File: config.mk
export PLATFORM = asap7
export DESIGN_NAME = booth_multiple_gen
export DESIGN_NICKNAME = d
export VERILOG_FILES = /design/src/rtl/booth_multiple_gen.sv
export SDC_FILE = /design/constraint.sdc
export NUM_CORES = 1
export LEC_CHECK = 0
export ABC_AREA = 1
export BUFFER_PORTS_ARGS = -buffer_cell BUFx2_ASAP7_75t_R
export CAP_MARGIN = 20
export CORE_ASPECT_RATIO = 1.75
export CORE_MARGIN = 1.2
export CORE_UTILIZATION = 49
export CORNER = BC
export CTS_CLUSTER_DIAMETER = 15
export CTS_CLUSTER_SIZE = 20
export DETAILED_ROUTE_END_ITERATION = 7
export PLACE_DENSITY = 0.78
export SETUP_SLACK_MARGIN = 15.0
export SYNTH_ARGS = -nofsm -noshare
export SYNTH_HDL_FRONTEND = slang
export SYNTH_SLANG_ARGS = --single-unit
export TNS_END_PERCENT = 50
File: constraint.sdc
# times in ps, capacitances in fF
create_clock -name clk_i -period 186 [get_ports clk_i]
set_input_delay 18.6 -clock clk_i [delete_from_list [all_inputs] [get_ports clk_i]]
set_output_delay 18.6 -clock clk_i [all_outputs]
set_load 5 [all_outputs]
File: src/rtl/booth_multiple_gen.sv
// Two-stage generator of the signed multiples 1A..NUM_MULT*A used by a radix-4/radix-8 Booth multiplier.
// Optional build macro BOOTH_MULTIPLE_GEN_NEG_EN adds the registered negative multiples on mult_neg_o.
module booth_multiple_gen #(
    parameter int SIZE     = 18,
    parameter int NUM_MULT = 4,
    localparam int OUT_W   = SIZE + $clog2(NUM_MULT)
) (
    input  logic                         clk_i,
    input  logic                         rst_i,
    input  logic                         flush_i,
    input  logic [SIZE-1:0]              in_i,
    input  logic                         in_valid_i,
    output logic                         in_ready_o,
    output logic [NUM_MULT*OUT_W-1:0]    mult_o,
`ifdef BOOTH_MULTIPLE_GEN_NEG_EN
    output logic [NUM_MULT*(OUT_W+1)-1:0] mult_neg_o,
`endif
    output logic                         out_valid_o,
    input  logic                         out_ready_i
);

    logic                    s1_valid_r;
    logic                    s2_valid_r;
    logic signed [OUT_W-1:0] s1_data_r;
    logic                    s1_en_s;
    logic                    s2_en_s;
    logic signed [OUT_W-1:0] mult_s [NUM_MULT];
    logic [NUM_MULT*OUT_W-1:0] mult_r;

    // S2 loads whenever it is empty or being drained; S1 follows S2 so no bubble forms.
    assign s2_en_s    = !s2_valid_r || out_ready_i;
    assign s1_en_s    = !s1_valid_r || s2_en_s;
    assign in_ready_o = s1_en_s;

    // Pipeline occupancy; reset beats flush, flush beats a simultaneous accept.
    always_ff @(posedge clk_i) begin
        if (rst_i) begin
            s1_valid_r <= 1'b0;
            s2_valid_r <= 1'b0;
        end else if (flush_i) begin
            s1_valid_r <= 1'b0;
            s2_valid_r <= 1'b0;
        end else begin
            if (s1_en_s) begin
                s1_valid_r <= in_valid_i;
            end
            if (s2_en_s) begin
                s2_valid_r <= s1_valid_r;
            end
        end
    end

    // S1 data: sign-extend A to the full output width so later shifts never overflow.
    always_ff @(posedge clk_i) begin
        if (s1_en_s) begin
            s1_data_r <= OUT_W'($signed(in_i));
        end
    end

    assign mult_s[0] = s1_data_r;
    assign mult_s[1] = s1_data_r <<< 1;
    assign mult_s[2] = (s1_data_r <<< 1) + s1_data_r;
    assign mult_s[3] = s1_data_r <<< 2;

    if (NUM_MULT == 8) begin : g_mult8
        // 7A as 8A - A keeps every odd multiple to a single adder.
        assign mult_s[4] = (s1_data_r <<< 2) + s1_data_r;
        assign mult_s[5] = mult_s[2] <<< 1;
        assign mult_s[6] = (s1_data_r <<< 3) - s1_data_r;
        assign mult_s[7] = s1_data_r <<< 3;
    end

    // S2 register for the positive multiples, held while the consumer stalls.
    always_ff @(posedge clk_i) begin
        if (rst_i) begin
            mult_r <= {(NUM_MULT*OUT_W){1'b0}};
        end else if (s2_en_s) begin
            for (int k = 0; k < NUM_MULT; k++) begin
                mult_r[k*OUT_W +: OUT_W] <= mult_s[k];
            end
        end
    end

    assign mult_o      = mult_r;
    assign out_valid_o = s2_valid_r;

`ifdef BOOTH_MULTIPLE_GEN_NEG_EN
    logic signed [OUT_W:0]         neg_s [NUM_MULT];
    logic [NUM_MULT*(OUT_W+1)-1:0] neg_r;

    // One extra bit so that negating the most negative multiple stays exact.
    for (genvar g = 0; g < NUM_MULT; g++) begin : g_neg
        assign neg_s[g] = -((OUT_W+1)'(mult_s[g]));
    end

    // S2 register for the negative multiples, same enable as mult_r.
    always_ff @(posedge clk_i) begin
        if (rst_i) begin
            neg_r <= {(NUM_MULT*(OUT_W+1)){1'b0}};
        end else if (s2_en_s) begin
            for (int k = 0; k < NUM_MULT; k++) begin
                neg_r[k*(OUT_W+1) +: (OUT_W+1)] <= neg_s[k];
            end
        end
    end

    assign mult_neg_o = neg_r;
`endif

endmodule

==> impl_metrics.json, run 1 <==
{
  "cts_root_buffer": "BUFx4",
  "wire_per_inst_um": 1.68,
  "drtAntennaViolNets": 0,
  "drt_wl_total_mm": 1.12,
  "cts.reportedPaths.clkPinSlew_ps": 23,
  "worstPathMaxFanout": 5,
  "wirelength_m2_um": 318,
  "routed-wl-m3_um": 677,
  "synthCells": 455,
  "vias": 3841,
  "min-delay-path-class": "input pin to flip-flop",
  "layout.nets": 590,
  "status": "finished clean",
  "netlist.area_leader.share_pct": 31.0,
  "p_leak_nw": 39.6,
  "crit_required_ps": 223,
  "htreeDepth": 2,
  "drc": 0,
  "io_pins": 105,
  "avgSynthCellArea_um2": 0.116,
  "grt_pass1_wl_mm": 1.78,
  "synth_xor_area_share_pct": 10.2,
  "crit_arrival_ps": 219,
  "setup-violations-final": 0,
  "layout_commonest_cell": "BUFx2",
  "syn_area_um2": 52.7,
  "synthFlopType": "DFFHQNx1",
  "ys_types": 25,
  "clock_path_buffers": 2,
  "start_kind": "flip-flop",
  "area_delta_synth_final_pct": 23.4,
  "drive_gt1_share_pct": 56.2,
  "fin_crit_ps": 181,
  "synth-seq-cells": 56,
  "skew_ps": 3.34,
  "ys_seq_area_share_pct": 31.0,
  "filler_cell_count": 586,
  "cts_inserted_buffers": 5,
  "grt_use_total_pct": 8.45,
  "synth_fa_ha_area_share_pct": 0,
  "die_area_um2": 165,
  "synthTopCellsByArea": "DFFHQNx1, OA21x2, BUFx2, AOI21x1, INVx1",
  "routabilityCongestion": 0.540,
  "power.density_nw_per_um2": 19100,
  "ys_warn_count": 1,
  "grt_pass1_vias": 3973,
  "fmax_ghz": 5.51,
  "first_pass_iters": 4,
  "dieHeight_um": 16.1,
  "fin_cells": 668,
  "slew_viol_final": 0,
  "start_util_pct": 50.2,
  "synth_comb_area_leader": "compound AO/OA/AOI/OAI gates",
  "clk_latency_ps": 45,
  "critPathKind": "flip-flop to flip-flop",
  "core.rowCount": 50,
  "hold_violations": 0,
  "hpwl_um": 892,
  "yosysTopAreaCell": "DFFHQNx1",
  "grt_setup_unrepaired": "yes",
  "port_buffers": 101,
  "dp_cells": 611,
  "end_kind": "flip-flop",
  "period_share_pct": 97.5,
  "diodes": 0,
  "power.total_w": 0.00124,
  "vias_per_cell": 5.75,
  "worst_slew_pin_slew_ps": 81.4,
  "synth_compound_area_share_pct": 29.6,
  "grt_overflow": 0,
  "post-route-util_pct": 62.0,
  "peakVddDrop_mv": 6.08,
  "synthSimpleGateAreaFrac_pct": 13.1,
  "core_area_um2": 105,
  "wl_m4_um": 61,
  "final_cell_mix": "BUFx2, INVx1, OA21x2",
  "die_w_um": 10.2,
  "cts_tree": "done",
  "max_slew_margin_pct": 74.6,
  "synthArstFlopShare_pct": 0,
  "cts_sinks": 56,
  "grt_max_degree": 45,
  "drt_iter0_drc": 33,
  "maxCapViolCount": 0
}
worst max-delay path: stages (launching register included):
cell and delay (ps):
DFFHQNx2 55, XOR2x2 37, NAND2x2 9, NOR2x1 9
NAND2x1 12, NAND2x2 13, XOR2x1 19, OA21x2 18
kinds of logic after synthesis:
family	Yosys count
other	1
AOI/OAI and AO/OA	149
DFF	56
and+or+nand+nor	68
xor gates and xnor gates	33
buffers and inverters	148
report_power, final:
group	internal [W]	total, W	leakage (nW)	switching (W)
combinational	0.000208	0.000471	29.9	0.000263
clock	0.000111	0.000262	0.701	0.000151
sequential	0.000484	0.000507	9.01	0.0000229
total	0.000804	0.00124	39.6	0.000437
cell type report:
class	count	area [µm²]	share of cell area [%]
Tie cell	3	0.131	0.202
Sequential cell	56	16.4	25.3
Clock inverter	1	0.0729	0.112
Tap cell	100	2.92	4.48
Inverter	87	3.94	6.05
Timing Repair Buffer	164	12.7	19.5
Multi-Input combinational cell	250	28.1	43.2
Clock buffer	7	0.816	1.26
flip-flops by register name (all words and copies together), names as in the netlist:
| register | count |
|---|---|
| s1_valid_r | 1 |
| out_valid_o | 1 |
| mult_o | 36 |
| s1_data_r | 18 |
worst paths after layout:
path                      startpoint                        to  slack, ps  cells past startpoint
max reg2reg   s1_data_r[4]$_DFFE_PP_   mult_o[48]$_SDFFE_PP0P_          5                      7
min reg2reg  s1_valid_r$_SDFFE_PP0P_  out_valid_o$_SDFFE_PP0P_         45                      2
max           s1_data_r[4]$_DFFE_PP_   mult_o[48]$_SDFFE_PP0P_          5                      7
min                          in_i[6]    s1_data_r[6]$_DFFE_PP_          2                      3
per-stage QoR:
stage	TNS (ps)	area, µm²	hold WS [ps]	setup WS [ps]
after floorplan	0	53.0	22.2	7.94
after global placement	0	60.1	34.0	3.45
after detailed placement	-1.70	60.1	34.2	-1.70
after CTS	0	64.6	0.158	5.43
after global routing	0	65.1	0.181	0.00200
final	0	65.1	1.52	4.63
metal layers:
metal,GRT usage (%),vias to the layer above,share of wire [%]
M7,0,-,0
M2,12.6,2004,28
M6,0,0,0
M4,2.05,83,5.4
M5,3.37,0,6.0
M3,21.8,168,60
M1,-,1586,-
synthesized netlist by cell type, types with 6 or more instances:
cell       n
XNOR2x2    7
AND2x2    22
NOR2x1    12
AO21x1    31
NAND2x1   17
OAI21x1   18
NAND2x2    6
DFFHQNx1  56
OA21x2    66
XOR2x2    21
AOI21x1   32
INVx1     83
BUFx2     58
timing repair:
action	CTS	global route
hold buffers	36	1
setup buffers	9	3
endpoints found under the hold margin	20	1
gates resized for setup	9	2
endpoints found under the setup margin	14	14
pin swaps	8	9
Note: power is estimated with default switching activity, not from simulation.
==> inputs of run 2 (changes only) <==
- ABC_AREA: 1 -> 0
- CORE_MARGIN: 1.2 -> 1
- CORE_UTILIZATION: 49 -> 50
- PLACE_DENSITY: 0.78 -> 0.79
- RECOVER_POWER: not set -> 100
==> run 2 against run 1 <==
  * Largest cell class unchanged
  * First-iteration DRC count grew to 3.2 times the previous value
  * Global-route usage grew 0.20 points
  * The flow now finishes with violations (setup timing)
  * Non-clock buffer count increased by 65
  * Critical path type unchanged
  * Setup slack got worse by 18 ps
  * Die area is 5.5% lower
  * Highest routed layer unchanged
==> impl_metrics.json, run 2 <==
{
  "status": "finished with violations",
  "violations": "setup timing",
  "power_switching_w": 0.000406,
  "cts_tree": "done",
  "crit_arrival_ps": 237,
  "period_share_pct": 107,
  "syn_area_um2": 54.3,
  "drt_wl_total_mm": 1.11,
  "core_area_um2": 106,
  "min-delay-path-class": "input pin to flip-flop",
  "synthFlopType": "DFFHQNx1",
  "min_from": "rst_i",
  "hold_violations": 0,
  "vias": 4342,
  "cpPeakStageDelay_ps": 55,
  "skew_ps": 2.94,
  "vias_per_cell": 6.09,
  "final_cell_mix": "BUFx2, BUFx3, INVx1",
  "wirelength_m2_um": 367,
  "clk_latency_ps": 45,
  "layout_commonest_cell": "BUFx2",
  "fin_cells": 713,
  "whs_endpoint": "out_valid_o$_SDFFE_PP0P_",
  "internal_power_w": 0.000873,
  "netlist.area_leader.share_pct": 30.1,
  "power_frac_comb_pct": 36.2,
  "peakVddDrop_mv": 7.17,
  "power_frac_clock_pct": 23.7,
  "clock_path_buffers": 2,
  "start_kind": "flip-flop",
  "cp_cell_sequence": "BUFx6f, AO21x1, OA211x2, OR2x2, OR4x1, AND4x1, NOR3x1",
  "drt_iter0_drc": 106,
  "grt_pass1_vias": 4110,
  "critPathKind": "flip-flop to flip-flop",
  "cts.reportedPaths.clkPinSlew_ps": 23,
  "yosysTopAreaCell": "DFFHQNx1",
  "post-route-util_pct": 66.3,
  "core.rowCount": 50,
  "diodes": 0,
  "hpwl_um": 864,
  "die_w_um": 9.88,
  "p_leak_nw": 43.4,
  "r2r_start": "s1_data_r[4]$_DFFE_PP_",
  "routed-wl-m3_um": 578,
  "fin_crit_ps": 200,
  "power.density_nw_per_um2": 18300,
  "io_pins": 105,
  "grt_pass1_wl_mm": 1.78,
  "ys_warn_count": 1,
  "dieHeight_um": 15.8,
  "maxCapViolCount": 0,
  "cts_inserted_buffers": 5,
  "timing.rr.end": "mult_o[55]$_SDFFE_PP0P_",
  "routabilityCongestion": 0.519,
  "max_slew_margin_pct": 74.4,
  "drtAntennaViolNets": 0,
  "cts_root_buffer": "BUFx4",
  "grt_overflow": 0,
  "largest_register_ffs": 36,
  "wire_per_inst_um": 1.56,
  "synth-seq-cells": 56,
  "worst_slew_pin_slew_ps": 82.0,
  "dp_cells": 648,
  "place_ws_ps": -18.9,
  "synthCells": 460,
  "hold-path-cell-count": 3,
  "worstPathMaxFanout": 6,
  "setup_ws_ps": -13.7,
  "wl_m4_um": 96,
  "ys_seq_area_share_pct": 30.1,
  "area_delta_synth_final_pct": 29.0,
  "synthArstFlopShare_pct": 0,
  "cts_sinks": 56,
  "power.total_w": 0.00128,
  "hold_ws_ps": 1.88,
  "slew_viol_final": 0,
  "path_buf_inv": 1,
  "grt_max_degree": 36,
  "synthTopCellsByArea": "DFFHQNx1, BUFx2, OA211x2, AO21x1, OA21x2",
  "grt_setup_unrepaired": "yes",
  "setup-violations-final": 13,
  "crit_required_ps": 223,
  "drc": 0,
  "htreeDepth": 2,
  "port_buffers": 101,
  "worst-r2r-cell-count": 7,
  "path_delay_family": "simple AND/OR/NAND/NOR gates",
  "yosys.cell_count.top_type": "BUFx2",
  "cp_slowest_cell": "DFFHQNx2",
  "seq_power_share_pct": 40.0,
  "reg2reg_slack_ps": -14,
  "layout.nets": 635,
  "first_pass_iters": 3,
  "grt_use_total_pct": 8.65,
  "drive_gt1_share_pct": 59.4,
  "ys_types": 38,
  "switching_share_pct": 31.7,
  "start_util_pct": 51.4,
  "cp.depth": 7,
  "die_area_um2": 156,
  "synth_common_cells": "BUFx2, DFFHQNx1, INVx1, AO21x1, NAND2x1",
  "end_kind": "flip-flop",
  "fmax_ghz": 5.01,
  "avgSynthCellArea_um2": 0.118
}
[run 2: kinds of logic after synthesis]
group | Yosys count | share of synthesized area [%]
AO/OA/AOI/OAI | 133 | 27.3
other | 1 | 0.0805
XOR/XNOR | 26 | 7.70
buffers and inverters | 139 | 17.2
flip-flops | 56 | 30.1
AND/OR/NAND/NOR | 105 | 17.7
[run 2: worst max path at each step]
stage	from	end
detailed placement	s1_data_r[4]$_DFFE_PP_	mult_o[57]$_SDFFE_PP0P_
floorplan	s1_data_r[4]$_DFFE_PP_	mult_o[56]$_SDFFE_PP0P_
CTS	s1_data_r[4]$_DFFE_PP_	mult_o[55]$_SDFFE_PP0P_
global route	s1_data_r[4]$_DFFE_PP_	mult_o[55]$_SDFFE_PP0P_
global placement	s1_data_r[4]$_DFFE_PP_	mult_o[57]$_SDFFE_PP0P_
finish	s1_data_r[4]$_DFFE_PP_	mult_o[55]$_SDFFE_PP0P_
[run 2: area by class of cell]
cell class,count,area (µm²)
Sequential cell,56,16.4
Tap cell,100,2.92
Clock inverter,1,0.102
Clock buffer,7,1.02
Timing Repair Buffer,229,18.4
Tie cell,3,0.131
Fill cell,594,35.6
Multi-Input combinational cell,264,28.6
Inverter,53,2.42
[run 2: timing repair]
| item | 4_1_cts | 5_1_grt |
|---|---|---|
| cloned | 1 | 1 |
| setup buffers | 11 | 1 |
| pin swaps | 7 | 11 |
| endpoints found under the setup margin | 16 | 15 |
| hold buffers | 43 | 0 |
| endpoints found under the hold margin | 24 | 0 |
| resized for setup | 17 | 3 |
[run 2: per-stage QoR]
stage	area, µm²	TNS (ps)
3_5_place_dp	64.5	-139
5_1_grt	70.1	-188
2_1_floorplan	54.7	-25.3
4_1_cts	70.3	-80.1
3_3_place_gp	64.5	-111
6_report	70.1	-103
[run 2: worst register-to-register path, stage delays in order (launching register included)]
cell      delay, ps
DFFHQNx2         55
BUFx6f           20
AO21x1           16
OA211x2          27
OR2x2            20
OR4x1            28
AND4x1           17
NOR3x1            8
[run 2: per-layer routing]
metal | GRT usage, % | part of all wire, %
M2 | 15.8 | 33
M3 | 19.7 | 52
M4 | 2.44 | 8.6
M5 | 3.73 | 6.2
M6 | 0 | 0
M7 | 0 | 0
[run 2: power by group through the flow]
stage          logic (W)  registers, W  clock network (W)
3_3_place_gp    0.000430      0.000528                  0
5_1_grt         0.000479      0.000515           0.000317
3_5_place_dp    0.000434      0.000528                  0
4_1_cts         0.000463      0.000512           0.000303
6_report        0.000463      0.000512           0.000303
2_1_floorplan   0.000353      0.000517                  0
==> inputs of run 3 (changes only) <==
--- a/config.mk
+++ b/config.mk
@@ -17,5 +17,5 @@
 export DETAILED_ROUTE_END_ITERATION = 7
 export PLACE_DENSITY = 0.79
-export RECOVER_POWER = 100
+export RECOVER_POWER = 50
 export SETUP_SLACK_MARGIN = 15.0
 export SYNTH_ARGS = -nofsm -noshare
--- a/constraint.sdc
+++ b/constraint.sdc
@@ -3,3 +3,3 @@
 set_input_delay 18.6 -clock clk_i [delete_from_list [all_inputs] [get_ports clk_i]]
 set_output_delay 18.6 -clock clk_i [all_outputs]
-set_load 5 [all_outputs]
+set_load 1 [all_outputs]
==> run 3 against run 2 <==
  * The run still ends with setup timing unresolved
  * Count of clock-buffer cells in the layout shrank 2
  * Global-route usage increased by 0.092 points
  * Sequential share of layout area increased by 0.10 points
  * Core utilization decreased by 0.34 points
  * Combinational power decreased by 16%
  * Sequential power barely moved
  * Via count down 0.37%
  * Die area is the same
  * Setup slack barely moved
  * Critical endpoint unchanged
==> impl_metrics.json, run 3 (synthesis results as in run 2) <==
{
  "routabilityCongestion": 0.518,
  "wire_per_inst_um": 1.57,
  "peakVddDrop_mv": 4.72,
  "vias_per_cell": 6.11,
  "cts_root_buffer": "BUFx4",
  "slew_viol_final": 0,
  "diodes": 0,
  "drt_wl_total_mm": 1.11,
  "io_pins": 105,
  "cts_sinks": 56,
  "hold_ws_ps": 1.60,
  "core.rowCount": 50,
  "crit_required_ps": 223,
  "layout.nets": 631,
  "cts_inserted_buffers": 5,
  "port_buffers": 101,
  "vias": 4326,
  "largest_register_ffs": 36,
  "final_cell_mix": "BUFx2, BUFx3, INVx1",
  "dieHeight_um": 15.8,
  "min-delay-path-class": "input pin to flip-flop",
  "fin_crit_ps": 200,
  "setup_ws_ps": -13.6,
  "crit_arrival_ps": 236,
  "setup-violations-final": 10,
  "critPathKind": "flip-flop to flip-flop",
  "die_area_um2": 156,
  "maxCapViolCount": 0,
  "filler_cell_count": 579,
  "p_leak_nw": 43.5,
  "hpwl_um": 860,
  "layout_commonest_cell": "BUFx2",
  "area_delta_synth_final_pct": 28.3,
  "start_kind": "flip-flop",
  "worstPathMaxFanout": 6,
  "cts.reportedPaths.clkPinSlew_ps": 23,
  "cts_tree": "done",
  "drtAntennaViolNets": 0,
  "fmax_ghz": 5.01,
  "hold_violations": 0,
  "first_pass_iters": 3,
  "drt_iter0_drc": 87,
  "period_share_pct": 107,
  "grt_max_degree": 36,
  "max_slew_margin_pct": 81.2,
  "core_area_um2": 106,
  "placed_area_um2": 64.6,
  "start_util_pct": 51.4,
  "violations": "setup timing",
  "fin_tns_setup_ps": -87.7,
  "worst_slew_pin_slew_ps": 60.2,
  "status": "finished with violations",
  "power.density_nw_per_um2": 16100,
  "die_w_um": 9.88,
  "clock_path_buffers": 2,
  "htreeDepth": 2,
  "grt_overflow": 0,
  "grt_use_total_pct": 8.74,
  "drive_gt1_share_pct": 59.2,
  "grt_setup_unrepaired": "yes",
  "clk_latency_ps": 45,
  "end_kind": "flip-flop",
  "grt_pass1_wl_mm": 1.81,
  "grt_pass1_vias": 4147,
  "drc": 0,
  "design_area_um2": 69.7,
  "skew_ps": 3.22
}
[run 3: area by class of cell]
cell class                 instances  area [µm²]  area share, %
multi-input combinational        264        28.8           41.3
timing repair buffer             225        18.4           26.4
sequential                        56        16.4           23.6
tap                              100        2.92           4.18
inverter                          53        2.38           3.41
clock buffer                       5       0.510          0.732
clock inverter                     2       0.146          0.209
tie                                3       0.131          0.188
[run 3: path summary, 6_finish.rpt]
check | cells after the start | slack, ps | end | start
setup / recovery | 7 | -14 | mult_o[55]$_SDFFE_PP0P_ | s1_data_r[4]$_DFFE_PP_
hold / removal | 3 | 2 | out_valid_o$_SDFFE_PP0P_ | rst_i
hold reg to reg | 1 | 43 | out_valid_o$_SDFFE_PP0P_ | s1_valid_r$_SDFFE_PP0P_
setup reg to reg | 7 | -14 | mult_o[55]$_SDFFE_PP0P_ | s1_data_r[4]$_DFFE_PP_
[run 3: metal layers]
| layer | track usage (%) | wire length (µm) |
|---|---|---|
| M7 | 0 | 0 |
| M4 | 2.31 | 92 |
| M2 | 16.9 | 368 |
| M6 | 0 | 0 |
| M5 | 3.19 | 58 |
| M3 | 19.7 | 594 |
[run 3: timing repair]
action / in CTS / in global routing
cloned: 1 / 0
hold endpoints to repair: 24 / 0
hold buffers: 43 / 0
gates resized for setup: 12 / 3
setup endpoints to repair: 16 / 15
setup buffers: 8 / 0
pin swaps: 10 / 7
[run 3: critical path, cell delays in order (launching register included)]
cell and delay, ps:
DFFHQNx2 55, BUFx6f 19, AO21x1 16, OA211x2 27, OR2x2 20, OR4x1 28
AND4x1 17, NOR3x1 8
[run 3: power breakdown]
part           internal [W]  total [W]  switching [W]
sequential         0.000484   0.000512      0.0000278
combinational      0.000237   0.000390       0.000153
clock             0.0000714   0.000218       0.000147
total              0.000793    0.00112       0.000328
[run 3: per-stage QoR]
step / utilization, % / worst slack, ps / power (W) / cells
floorplan: - / -7.83 / 0.000800 / 462
detailed placement: 61.2 / -18.6 / 0.000892 / 649
CTS: 65.9 / -12.0 / 0.00112 / 708
global placement: 61.2 / -15.1 / 0.000888 / 649
finish: 65.9 / -13.6 / 0.00112 / 708
global route: 65.9 / -18.7 / 0.00115 / 708
